[src/rtl/pulse_hs_pkg.sv]
// Shared types and defaults for the pulse handshake transmitter.
package pulse_hs_pkg;

  typedef enum logic [1:0] {
    IDLE     = 2'd0,
    REQ      = 2'd1,
    WAIT_LOW = 2'd2
  } state_e;

  localparam int CNT_W_DEF    = 4;
  localparam int SYNC_STG_DEF = 2;

endpackage

[src/rtl/pulse_hs_tx_if.sv]
// Source-side pulse handshake bus: event/ack/clear inputs toward the
// transmitter, request and status outputs back to the source domain.
interface pulse_hs_tx_if
  import pulse_hs_pkg::*;
#(
  parameter int CNT_W = CNT_W_DEF
);
  logic             in_pulse;
  logic             ack_async;
  logic             ovf_clr;
  logic             req;
  logic             busy;
  logic             done;
  logic [CNT_W-1:0] pend_cnt;
  logic             ovf;
  logic             tmo;

  modport master (
    output in_pulse, ack_async, ovf_clr,
    input  req, busy, done, pend_cnt, ovf, tmo
  );

  modport slave (
    input  in_pulse, ack_async, ovf_clr,
    output req, busy, done, pend_cnt, ovf, tmo
  );
endinterface

[src/rtl/sync_bit.sv]
// N-flop single-bit synchronizer, async active-high reset to 0.
module sync_bit #(
  parameter int N = 2
) (
  input  logic clk,
  input  logic rst,
  input  logic d,
  output logic q
);
  logic [N-1:0] sync_q, sync_d;

  // shift the async input in at the low end
  always_comb sync_d = {sync_q[N-2:0], d};

  // synchronizer chain
  always_ff @(posedge clk or posedge rst) begin
    if (rst) sync_q <= '0;
    else     sync_q <= sync_d;
  end

  assign q = sync_q[N-1];
endmodule

[src/rtl/pulse_hs_tx.sv]
// Pulse handshake transmitter: counts source pulses and issues them one at
// a time as a 4-phase req/ack handshake. Optional REQ watchdog is built
// when PULSE_TX_TIMEOUT_EN is defined; otherwise tmo is tied low.
module pulse_hs_tx
  import pulse_hs_pkg::*;
#(
  parameter int CNT_W       = CNT_W_DEF,
  parameter int SYNC_STG    = SYNC_STG_DEF,
  parameter int TIMEOUT_CYC = 255
) (
  input  logic          clk,
  input  logic          rst,
  pulse_hs_tx_if.slave  bus
);
  state_e           state_q, state_d;
  logic             req_q, req_d;
  logic             done_q, done_d;
  logic [CNT_W-1:0] cnt_q, cnt_d;
  logic             ovf_q, ovf_d;
  logic             ack_s;
  logic             launch;
  logic             drop;

  sync_bit #(.N(SYNC_STG)) u_ack_sync (
    .clk (clk),
    .rst (rst),
    .d   (bus.ack_async),
    .q   (ack_s)
  );

  // handshake FSM: launch from IDLE when work is queued, then wait ack high/low
  always_comb begin
    state_d = state_q;
    req_d   = req_q;
    done_d  = 1'b0;
    launch  = 1'b0;
    case (state_q)
      IDLE: begin
        if (cnt_q != '0) begin
          state_d = REQ;
          req_d   = 1'b1;
          launch  = 1'b1;
        end
      end
      REQ: begin
        if (ack_s) begin
          state_d = WAIT_LOW;
          req_d   = 1'b0;
        end
      end
      WAIT_LOW: begin
        if (!ack_s) begin
          state_d = IDLE;
          done_d  = 1'b1;
        end
      end
      default: state_d = IDLE;
    endcase
  end

  // pending counter: a pulse and a launch in one cycle cancel; saturate, never wrap
  always_comb begin
    cnt_d = cnt_q;
    drop  = 1'b0;
    if (bus.in_pulse && !launch) begin
      if (cnt_q == '1) drop  = 1'b1;
      else             cnt_d = cnt_q + CNT_W'(1);
    end else if (!bus.in_pulse && launch) begin
      cnt_d = cnt_q - CNT_W'(1);
    end
  end

  // sticky overflow; a drop in the clearing cycle keeps the flag set
  always_comb ovf_d = drop | (ovf_q & ~bus.ovf_clr);

  // state and output registers
  always_ff @(posedge clk or posedge rst) begin
    if (rst) begin
      state_q <= IDLE;
      req_q   <= 1'b0;
      done_q  <= 1'b0;
      cnt_q   <= '0;
      ovf_q   <= 1'b0;
    end else begin
      state_q <= state_d;
      req_q   <= req_d;
      done_q  <= done_d;
      cnt_q   <= cnt_d;
      ovf_q   <= ovf_d;
    end
  end

  assign bus.req      = req_q;
  assign bus.busy     = (state_q != IDLE);
  assign bus.done     = done_q;
  assign bus.pend_cnt = cnt_q;
  assign bus.ovf      = ovf_q;

`ifdef PULSE_TX_TIMEOUT_EN
  localparam int TW = $clog2(TIMEOUT_CYC + 1);

  logic [TW-1:0] wd_q, wd_d;
  logic          tmo_q, tmo_d;

  // watchdog: restart on launch, count REQ cycles, flag once limit is reached
  always_comb begin
    wd_d  = wd_q;
    tmo_d = tmo_q;
    if (launch) begin
      wd_d = '0;
    end else if (state_q == REQ) begin
      if (wd_q != TW'(TIMEOUT_CYC))     wd_d  = wd_q + TW'(1);
      if (wd_q == TW'(TIMEOUT_CYC - 1)) tmo_d = 1'b1;
    end
  end

  // watchdog registers; tmo clears only on reset
  always_ff @(posedge clk or posedge rst) begin
    if (rst) begin
      wd_q  <= '0;
      tmo_q <= 1'b0;
    end else begin
      wd_q  <= wd_d;
      tmo_q <= tmo_d;
    end
  end

  assign bus.tmo = tmo_q;
`else
  localparam int unused_tmo_cyc = TIMEOUT_CYC;
  assign bus.tmo = 1'b0;
`endif
endmodule

[src/flat_wrapper.sv]
// flat-port wrapper written by rule: the top's interface ports become plain ports
module pulse_hs_tx_flat import pulse_hs_pkg::*;
#(
  parameter int CNT_W       = CNT_W_DEF,
  parameter int SYNC_STG    = SYNC_STG_DEF,
  parameter int TIMEOUT_CYC = 255
)
  (clk, rst, bus_in_pulse, bus_ack_async, bus_ovf_clr, bus_req, bus_busy, bus_done, bus_pend_cnt, bus_ovf, bus_tmo);
  pulse_hs_tx_if #(.CNT_W(CNT_W)) bus_i ();
  input  logic clk;
  input  logic rst;
  input wire logic [$bits(bus_i.in_pulse)-1:0] bus_in_pulse;
  input wire logic [$bits(bus_i.ack_async)-1:0] bus_ack_async;
  input wire logic [$bits(bus_i.ovf_clr)-1:0] bus_ovf_clr;
  output wire logic [$bits(bus_i.req)-1:0] bus_req;
  output wire logic [$bits(bus_i.busy)-1:0] bus_busy;
  output wire logic [$bits(bus_i.done)-1:0] bus_done;
  output wire logic [$bits(bus_i.pend_cnt)-1:0] bus_pend_cnt;
  output wire logic [$bits(bus_i.ovf)-1:0] bus_ovf;
  output wire logic [$bits(bus_i.tmo)-1:0] bus_tmo;
  assign bus_i.in_pulse = bus_in_pulse;
  assign bus_i.ack_async = bus_ack_async;
  assign bus_i.ovf_clr = bus_ovf_clr;
  assign bus_req = bus_i.req;
  assign bus_busy = bus_i.busy;
  assign bus_done = bus_i.done;
  assign bus_pend_cnt = bus_i.pend_cnt;
  assign bus_ovf = bus_i.ovf;
  assign bus_tmo = bus_i.tmo;
  pulse_hs_tx #(.CNT_W(CNT_W), .SYNC_STG(SYNC_STG), .TIMEOUT_CYC(TIMEOUT_CYC)) u_core (.clk(clk), .rst(rst), .bus(bus_i));
endmodule
[config.mk]
export PLATFORM = ihp-sg13g2
export DESIGN_NAME = pulse_hs_tx_flat
export DESIGN_NICKNAME = d
export VERILOG_FILES = /design/src/rtl/pulse_hs_pkg.sv /design/src/rtl/pulse_hs_tx_if.sv /design/src/rtl/sync_bit.sv /design/src/rtl/pulse_hs_tx.sv /design/src/flat_wrapper.sv
export SDC_FILE = /design/constraint.sdc
export NUM_CORES = 1
export LEC_CHECK = 0
export ABC_AREA = 1
export BUFFER_PORTS_ARGS = -buffer_cell sg13g2_buf_2
export CAP_MARGIN = 20
export CORE_AREA = 17 17 80 83
export DETAILED_ROUTE_END_ITERATION = 16
export DIE_AREA = 0 0 97 100
export GPL_TIMING_DRIVEN = 0
export PLACE_DENSITY_LB_ADDON = 0.25
export SYNTH_ARGS = -nofsm -noshare
export SYNTH_HDL_FRONTEND = slang
export SYNTH_SLANG_ARGS = --single-unit
[constraint.sdc]
create_clock -name clk -period 2.71 [get_ports clk]
set_input_delay 0.1355 -clock clk [delete_from_list [all_inputs] [get_ports clk]]
set_output_delay 0.1355 -clock clk [all_outputs]
set_load 0.02 [all_outputs]
==> results.md, run 1 <==
- Status: finished, final reports clean
- Worst hold start: bus_ack_async
- Setup TNS: 0 ps
- Ant diodes: 0
- Overflow after GRT: 0
- Avg Synthesized Cell Area: 15.5 um2
- GRT Resource Usage Total: 2.55%
- Unrepaired setup endpoints after global routing: false
- Cell Area, Synth: 992 um2
- Clock Latency Late Sink: 160 ps
- Worst EP required: 2740 ps
- TritonCTS clock tree: done
- CTS Buffer Depth: 2
- Vias: 401
- Initial antenna violation count: 0
- Critical Path Max Stage Delay: 250 ps
- Area Growth Syn to Fin: 15.0%
- H-tree depth: 1
- Synth Instances: 64
- Vias per cell: 4.95
- Post-DP HPWL: 1210 um
- CP Launch Type: flip-flop
- Setup repair bufs after CTS: 0
- Reg2reg path depth: 9
- Worst EP arrival: 1210 ps
- Cell Rows: 16
- Top cell family by delay on the critical path: simple AND/OR/NAND/NOR gates
- Fill count: 267
- Sequential fraction of the synthesis area: 54.3%
- Reg area: 539 um2
- Pin count of the biggest net entering global routing: 9
- Antenna-violating nets left: 0
- WHS Path Cells: 1
- Max-cap violations: 0
- DRC violations left: 0
- Final setup fails: 0
- Initial core utilization: 26.3%
- Area taken by multi-input logic gates: 388 um2
- Clk pin slew, worst setup/hold paths: 60 ps
- Slowest stage cell, crit path: dfrbpq_1
- WP buf/inv: 0
- Router iterations before antenna repair: 2
- Root Buffer Master: buf_2
- Crit Reg-Reg Startpoint: u_core.bus.pend_cnt[0]$_DFFE_PP0P_
- Synthesis-stage register bit count: 11
- Final Max Slew Viols: 0
- CTS Sinks: 11
- Max-fanout violation count: 0
- Final GP Congestion: 0.455
- Floorplan core area: 3770 um2
- Post-synth net total: 69
- IO Count: 14
- Global-route wire length before repair: 2530 um
- Die Ht: 100 um
- Least-Margin Pin Slew: 232 ps
- LEAKAGE: 0.166 uW
- Die footprint: 9700 um2
- Yosys Warn Count: 1
- Critical path, cell by cell: nor2_1 -> nand2_1 -> nand2_2 -> nand2_2 -> nor2_2 -> nand4_1 -> nand2_2 -> nand2_1 -> o21ai_1
- FF-to-FF End: u_core.bus.pend_cnt[1]$_DFFE_PP0P_
- Endpoints failing hold: 0
- Worst Skew: 6.72 ps
- Worst hold path type: input pin to flip-flop
- Initial drt markers: 18
- Slew HR: 90.8%
- Final period util: 43.6%
- PortBufs: 12
- Critical path endpoint category: flip-flop
- Total routed wirelength: 1510 um
- Share of layout cells above drive strength 1: 25.9%
- WL/cell: 18.6 um
- Post-cts resize count: 0
- Fin nets: 87
- Tap cells: 0
- Die Span X: 97 um
- Crit-path max FO: 7
- Crit path kind: flip-flop to flip-flop
- PwrDens: 557 nW/um2
- Max IR drop VDD: 2090 uV
- R2R setup slack: 1530 ps
- Final core utilization: 30.2%
- Fmax: 847 MHz
- Vias in the first global route: 421
- TritonCTS Buffers: 3
- Unique masters post-synth: 17
- CP most frequent cell: nand2_2
- Hold EP: u_core.u_ack_sync.sync_q[0]$_DFF_PP0_
- Minimum clock period: 1180 ps
- CTS hold repair buffers: 0
==> kinds of logic after synthesis <==
group | after synthesis | share of synthesized area [%]
simple gates | 29 | 24.5
flops | 11 | 54.3
buf+inv | 10 | 5.85
compound gates | 8 | 7.31
xor+xnor | 5 | 7.31
other cells | 1 | 0.731
==> where the power goes <==
part / switching, uW / internal [uW]
sequential: 37.7 / 299
combinational: 143 / 102
clock: 31.0 / 23.2
total: 211 / 424
==> Yosys cell counts <==
library cell	n	share of area, %
inv_2	1	0.73
o21ai_1	5	4.6
buf_1	1	0.73
nand2_1	12	8.8
nand4_1	1	1.1
inv_1	8	4.4
or2_2	1	1.1
nor2_2	1	1.1
dfrbpq_1	11	54
nand3_1	4	3.7
nor2_1	5	3.7
nand2b_1	1	0.91
nor2b_1	1	0.91
xnor2_1	5	7.3
tielo	1	0.73
nand2_2	3	3.3
a21oi_1	3	2.7
==> how the worst max path moves through the flow <==
stage                                                     to  cells after the start                               start
after CTS                 u_core.bus.pend_cnt[1]$_DFFE_PP0P_                      9  u_core.bus.pend_cnt[0]$_DFFE_PP0P_
after global routing      u_core.bus.pend_cnt[1]$_DFFE_PP0P_                      9  u_core.bus.pend_cnt[0]$_DFFE_PP0P_
after detailed placement  u_core.bus.pend_cnt[3]$_DFFE_PP0P_                     10  u_core.bus.pend_cnt[0]$_DFFE_PP0P_
final                     u_core.bus.pend_cnt[1]$_DFFE_PP0P_                      9  u_core.bus.pend_cnt[0]$_DFFE_PP0P_
after floorplan           u_core.bus.pend_cnt[3]$_DFFE_PP0P_                     10  u_core.bus.pend_cnt[0]$_DFFE_PP0P_
after global placement    u_core.bus.pend_cnt[3]$_DFFE_PP0P_                     10  u_core.bus.pend_cnt[0]$_DFFE_PP0P_
==> layer usage <==
layer	GRT usage, %	share of wire, %	up-vias	routed length [um]
Metal1	-	-	239	-
Metal4	0	0.33	0	5
Metal3	4.18	43	2	643
Metal5	0	0	-	0
Metal2	6.34	57	160	857
==> metrics by stage <==
stage          hold WS [ps]  cell area [um2]  total power, uW  cells  setup slack, ps
6_report               54.0             1140              636     81             1530
5_1_grt                29.9             1140              688     81             1340
4_1_cts                47.0             1140              642     81             1510
3_5_place_dp            184             1110              588     77             1530
3_3_place_gp            185             1100              585     76             1530
2_1_floorplan           168              992              517     64             1670
==> worst reg2reg max path, delay by kind of cell (launching register included) <==
kind | cells | stage delay (ps)
flip-flops | 1 | 250
AO/OA/AOI/OAI | 1 | 40
AND/OR/NAND/NOR | 8 | 760
==> flip-flops by register name, indices dropped and copies added (netlist names) <==
name and flops:
u_core.bus.ovf 1, u_core.u_ack_sync.sync_q 2, u_core.bus.req 1, u_core.bus.done 1
u_core.bus.pend_cnt 4, u_core.state_q 2
==> cell usage in the layout, fill, tap and decap left out, drive strengths merged <==
master / Yosys / final
or2: 1 / 1
dfrbpq: 11 / 11
a21oi: 3 / 3
buf: 1 / 17
xnor2: 5 / 5
o21ai: 5 / 5
inv: 9 / 10
tielo: 1 / 1
nor2b: 1 / 1
nand4: 1 / 1
nand2: 15 / 15
nor2: 6 / 6
nand2b: 1 / 1
nand3: 4 / 4
==> cell type report <==
class	instances	share of cell area [%]
clock inverter	1	0.477
multi-input combinational	42	34.0
inverter	9	4.45
sequential	11	47.2
buffer	1	0.636
timing repair buffer	13	10.2
tie	1	0.636
clock buffer	3	2.38
Power figures use the tool's default switching activity.
==> inputs of run 2 (changes only) <==
==> constraint.sdc (replaced) <==
create_clock -name clk -period 1.1 [get_ports clk]
set_input_delay 0.055 -clock clk [delete_from_list [all_inputs] [get_ports clk]]
set_output_delay 0.055 -clock clk [all_outputs]
set_load 0.02 [all_outputs]
==> results.md, run 2 (synthesized netlist as in run 1, its figures left out) <==
- Status: finished, final reports clean
- Initial drt markers: 19 (+1)
- Max-fanout violation count: 0 (unchanged)
- Total routed wirelength: 1650 um (+9.8%)
- Max reg flops: 4 (unchanged)
- CTS Buffer Depth: 2 (unchanged)
- Clock Latency Late Sink: 160 ps (about the same)
- Vias per cell: 4.77 (-3.7%)
- Endpoints failing hold: 0 (unchanged)
- Max-cap violations: 0 (unchanged)
- Area Growth Syn to Fin: 28.0%
- WL/cell: 17.6 um (-5.4%)
- Final GP Congestion: 0.455 (unchanged)
- Commonest non-fill, non-tap cell in the layout: buf_2
- PwrDens: 1340 nW/um2 (+140%)
- GRT Resource Usage Total: 2.57% (+0.022 points)
- Overflow after GRT: 0 (unchanged)
- Floorplan core area: 3770 um2 (unchanged)
- Slew HR: 90.9% (+0.096 points)
- Worst hold path type: input pin to flip-flop
- Reg2reg path depth: 8 (-1)
- IO Count: 14 (unchanged)
- Global-route wire length before repair: 2560 um (+0.87%)
- Vias in the first global route: 428 (+1.7%)
- R2R setup slack: 90 ps (-1440 ps)
- Fin nets: 100 (+15%)
- Final setup fails: 0 (unchanged)
- Pin count of the biggest net entering global routing: 9 (unchanged)
- Worst Skew: 4.90 ps (-1.82 ps)
- Critical path endpoint category: flip-flop
- Clk pin slew, worst setup/hold paths: 60 ps (about the same)
- CTS Sinks: 11 (unchanged)
- Tap cells: 0 (unchanged)
- H-tree depth: 1 (unchanged)
- Initial core utilization: 26.3% (unchanged)
- Initial antenna violation count: 0 (unchanged)
- Die Span X: 97 um (unchanged)
- LEAKAGE: 0.160 uW (-3.8%)
- Ant diodes: 0 (unchanged)
- Worst setup endpoint: u_core.bus.pend_cnt[3]$_DFFE_PP0P_
- Root Buffer Master: buf_2
- Die Ht: 100 um (unchanged)
- Worst hold start: bus_ovf_clr
- Share of layout cells above drive strength 1: 31.9% (+6.0 points)
- Final core utilization: 33.7% (+3.4 points)
- FF-to-FF End: u_core.bus.pend_cnt[3]$_DFFE_PP0P_
- Antenna-violating nets left: 0 (unchanged)
- TritonCTS Buffers: 3 (unchanged)
- TritonCTS clock tree: done
- Max IR drop VDD: 4900 uV (+130%)
- Setup crit start: u_core.state_q[0]$_DFFE_PP0P_
- PortBufs: 12 (unchanged)
- Crit path kind: flip-flop to flip-flop
- Final Max Slew Viols: 0 (unchanged)
- Crit Reg-Reg Startpoint: u_core.state_q[0]$_DFFE_PP0P_
- Worst Hold Margin: 27.0 ps (-27.0 ps)
- Cell Rows: 16 (unchanged)
- Fmax: 993 MHz (+17%)
- Router iterations before antenna repair: 4 (+2)
- Worst EP required: 1150 ps (-1590 ps)
- Crit-path max FO: 7 (unchanged)
- Minimum clock period: 1010 ps (-173 ps)
- Die footprint: 9700 um2 (unchanged)
- CP Launch Type: flip-flop
- Post-DP HPWL: 1210 um (unchanged)
- Least-Margin Pin Slew: 229 ps (-2.40 ps)
- DRC violations left: 0 (unchanged)
- Worst EP arrival: 1060 ps (-150 ps)
- Final period util: 91.5% (+48 points)
- Vias: 448 (+12%)
- Most frequent cells in the layout: 15 x buf_2, 14 x buf_1, 10 x nand2_1
- WHS Path Cells: 2 (+1)
[run 2: changes by cell type in the layout (fill, tap and decap cells not counted), sizes merged]
cell / delta
dlygate4sd3: +1
buf: +12
[run 2: per-stage QoR]
stage	instances	power (uW)	setup slack, ps	setup TNS [ps]	area, um2
global placement	76	1440	-84.7	-288	1100
global route	94	1840	-42.5	-121	1270
detailed placement	77	1450	-76.6	-274	1110
CTS	83	1590	17.4	0	1170
finish	94	1700	93.0	0	1270
floorplan	64	1270	59.7	0	992
[run 2: layout make-up]
type,instances,area [um2]
fill,261,2500
inverter,9,50.8
clock buffer,3,27.2
multi-input combinational,42,406
sequential,11,546
tie,1,7.26
clock inverter,1,5.44
buffer,1,7.26
timing repair buffer,26,220
[run 2: report_power, final]
part / switching [uW] / internal, uW
logic: 420 / 324
registers: 73.7 / 750
clock network: 75.3 / 57.1
total: 569 / 1130
[run 2: routing by layer]
metal | wire (um) | GRT usage (%) | up-vias
Metal5 | 0 | 0 | -
Metal4 | 4 | 0 | 0
Metal3 | 672 | 4.18 | 2
Metal2 | 977 | 6.45 | 182
Metal1 | - | - | 264
[run 2: repair_timing]
action | 4_1_cts | 5_1_grt
setup buffers | 1 | 11
hold buffers | 1 | 0
hold endpoints to repair | 1 | 0
resized for setup | 2 | 7
setup endpoints to repair | 4 | 5
pin swaps | 0 | 1
[run 2: how the worst min path moves through the flow]
stage                                            end  slack (ps)
6_report                    u_core.bus.ovf$_DFF_PP0_          30
5_1_grt                     u_core.bus.ovf$_DFF_PP0_          10
4_1_cts                     u_core.bus.ovf$_DFF_PP0_          20
3_5_place_dp   u_core.u_ack_sync.sync_q[0]$_DFF_PP0_         150
3_3_place_gp   u_core.u_ack_sync.sync_q[0]$_DFF_PP0_         150
2_1_floorplan  u_core.u_ack_sync.sync_q[0]$_DFF_PP0_          90
[run 2: worst max-delay path, stage by stage, from the launching register on]
cell      delay, ps
dfrbpq_1        230
nor2_2          100
nand2_2         100
buf_1            90
xnor2_1          90
nand2_2         140
inv_2            40
nand3_1          80
nand2_1          40
==> inputs of run 3 (changes only) <==
--- a/config.mk
+++ b/config.mk
@@ -13,6 +13,7 @@
 export DIE_AREA = 0 0 97 100
 export GPL_TIMING_DRIVEN = 0
 export PLACE_DENSITY_LB_ADDON = 0.25
+export REMOVE_ABC_BUFFERS = 1
 export SYNTH_ARGS = -nofsm -noshare
 export SYNTH_HDL_FRONTEND = slang
 export SYNTH_SLANG_ARGS = --single-unit
==> results.md, run 3 (synthesized netlist as in run 1, its figures left out) <==
- CTS Sinks: 11 (unchanged)
- Max-fanout violation count: 0 (unchanged)
- Final GP Congestion: 0.477 (+4.9%)
- Tap cells: 0 (unchanged)
- Setup crit start: u_core.bus.pend_cnt[0]$_DFFE_PP0P_
- Minimum clock period: 1040 ps (+28.4 ps)
- Crit Reg-Reg Startpoint: u_core.bus.pend_cnt[0]$_DFFE_PP0P_
- Antenna-violating nets left: 0 (unchanged)
- Critical path endpoint category: flip-flop
- DP Area: 1100 um2 (-0.65%)
- Global-route wire length before repair: 2580 um (+0.82%)
- Cell area after layout: 1230 um2 (-3.1%)
- Final core utilization: 32.6% (-1.1 points)
- WHS Path Cells: 2 (unchanged)
- Router iterations before antenna repair: 4 (unchanged)
- Die Span X: 97 um (unchanged)
- Initial antenna violation count: 0 (unchanged)
- DRC violations left: 0 (unchanged)
- Ant diodes: 0 (unchanged)
- Worst Slack Setup Final: 64.6 ps (-28.4 ps)
- Max reg flops: 4 (unchanged)
- Post-DP HPWL: 1210 um (+0.41%)
- Initial drt markers: 39 (+20)
- LEAKAGE: 0.161 uW (+0.43%)
- Die Ht: 100 um (unchanged)
- Total routed wirelength: 1630 um (-1.4%)
- IO Count: 14 (unchanged)
- Vias in the first global route: 461 (+7.7%)
- Area taken by multi-input logic gates: 406 um2 (unchanged)
- R2R setup slack: 60 ps (-30 ps)
- Fin nets: 94 (-6.0%)
- Max IR drop VDD: 12000 uV (+150%)
- Worst Skew: 6.27 ps (+1.37 ps)
- WL/cell: 18.5 um (+5.3%)
- Reg2reg path depth: 10 (+2)
- Overflow after GRT: 0 (unchanged)
- Final Max Slew Viols: 0 (unchanged)
- TritonCTS Buffers: 3 (unchanged)
- GRT Resource Usage Total: 2.61% (+0.033 points)
- Max-cap violations: 0 (unchanged)
- Overall Power: 1670 uW (-2.0%)
- Crit-path max FO: 7 (unchanged)
- Fill count: 269 (+3.1%)
- Floorplan core area: 3770 um2 (unchanged)
- Pin count of the biggest net entering global routing: 9 (unchanged)
- Slew HR: 90.6% (-0.21 points)
- CTS Buffer Depth: 2 (unchanged)
- Worst setup endpoint: u_core.bus.pend_cnt[3]$_DFFE_PP0P_
- Worst EP arrival: 1090 ps (+30 ps)
- Cell Rows: 16 (unchanged)
- Share of layout cells above drive strength 1: 35.2% (+3.3 points)
- TritonCTS clock tree: done
- Most frequent cells in the layout: 16 x buf_2, 11 x nand2_1, 9 x inv_1
- Clock Latency Late Sink: 170 ps (about the same)
- Fmax: 966 MHz (-2.7%)
- CP Launch Type: flip-flop
- Clk pin slew, worst setup/hold paths: 70 ps (about the same)
- Crit path kind: flip-flop to flip-flop
- Setup TNS: 0 ps (unchanged)
- Initial core utilization: 26.3% (unchanged)
- Status: finished, final reports clean
- Worst EP required: 1160 ps (about the same)
- Vias per cell: 4.89 (+2.5%)
- Commonest non-fill, non-tap cell in the layout: buf_2
- Area Growth Syn to Fin: 23.9%
- Endpoints failing hold: 0 (unchanged)
- Final setup fails: 0 (unchanged)
- H-tree depth: 1 (unchanged)
- Root Buffer Master: buf_2
- PwrDens: 1350 nW/um2 (+1.2%)
- Worst hold path type: input pin to flip-flop
- Reg area: 548 um2 (+0.33%)
- PortBufs: 12 (unchanged)
- Die footprint: 9700 um2 (unchanged)
- FF-to-FF End: u_core.bus.pend_cnt[3]$_DFFE_PP0P_
- Final period util: 94.1% (+2.6 points)
- Worst slack, placed: -25.5 ps (+51.1 ps)
- Least-Margin Pin Slew: 234 ps (+5.18 ps)
- Vias: 430 (-4.0%)
run 3: cell count changes in the layout (fill, tap and decap cells not counted):
cell	delta
nand2_1	+1
a21oi_1	-2
nor2_1	+2
a21oi_2	+2
dfrbpq_2	+1
nand2_2	-1
buf_2	+1
nor2_2	-2
dfrbpq_1	-1
buf_1	-7
run 3: power by group:
part | switching [uW] | internal [uW]
Combinational | 427 | 298
Sequential | 48.2 | 752
Clock | 83.5 | 57.3
run 3: critical path, stage by stage, from the launching register on:
cell	delay, ps
dfrbpq_2	200
nor2_1	60
nand2_1	70
nand2_2	80
nand2_2	80
nor2_2	50
nand4_1	130
nand2_2	120
inv_2	40
nand3_1	40
nand2_1	40
run 3: layer usage:
metal	track usage (%)	routed length [um]	part of all wire, %	vias up
Metal4	0	0	0	0
Metal3	4.37	760	47	0
Metal1	-	-	-	254
Metal2	6.34	871	53	176
Metal5	0	0	0	-
run 3: cell type report:
class | count | area share, %
sequential | 11 | 44.5
multi-input combinational | 42 | 33.0
timing repair buffer | 21 | 15.0
inverter | 9 | 4.13
clock buffer | 3 | 2.21
tie | 1 | 0.590
clock inverter | 1 | 0.442
run 3: what timing repair did:
| action | CTS | global route |
|---|---|---|
| pin swaps | 0 | 3 |
| resized for setup | 2 | 7 |
| hold buffers | 1 | 0 |
| hold endpoints to repair | 1 | 0 |
| cloned | 0 | 0 |
| setup buffers | 1 | 6 |
| setup endpoints to repair | 4 | 4 |
run 3: worst min path at each step:
stage | from | endpoint
after floorplan | bus_ack_async | u_core.u_ack_sync.sync_q[0]$_DFF_PP0_
after global placement | bus_ack_async | u_core.u_ack_sync.sync_q[0]$_DFF_PP0_
after detailed placement | bus_ack_async | u_core.u_ack_sync.sync_q[0]$_DFF_PP0_
after CTS | bus_ovf_clr | u_core.bus.ovf$_DFF_PP0_
after global routing | bus_ovf_clr | u_core.bus.ovf$_DFF_PP0_
final | bus_ovf_clr | u_core.bus.ovf$_DFF_PP0_
run 3: through the flow:
| stage | hold slack, ps | cells |
|---|---|---|
| final | 21.1 | 88 |
| after global routing | 1.33 | 88 |
| after CTS | 17.9 | 82 |
| after detailed placement | 148 | 76 |
| after global placement | 148 | 75 |
| after floorplan | 87.2 | 63 |
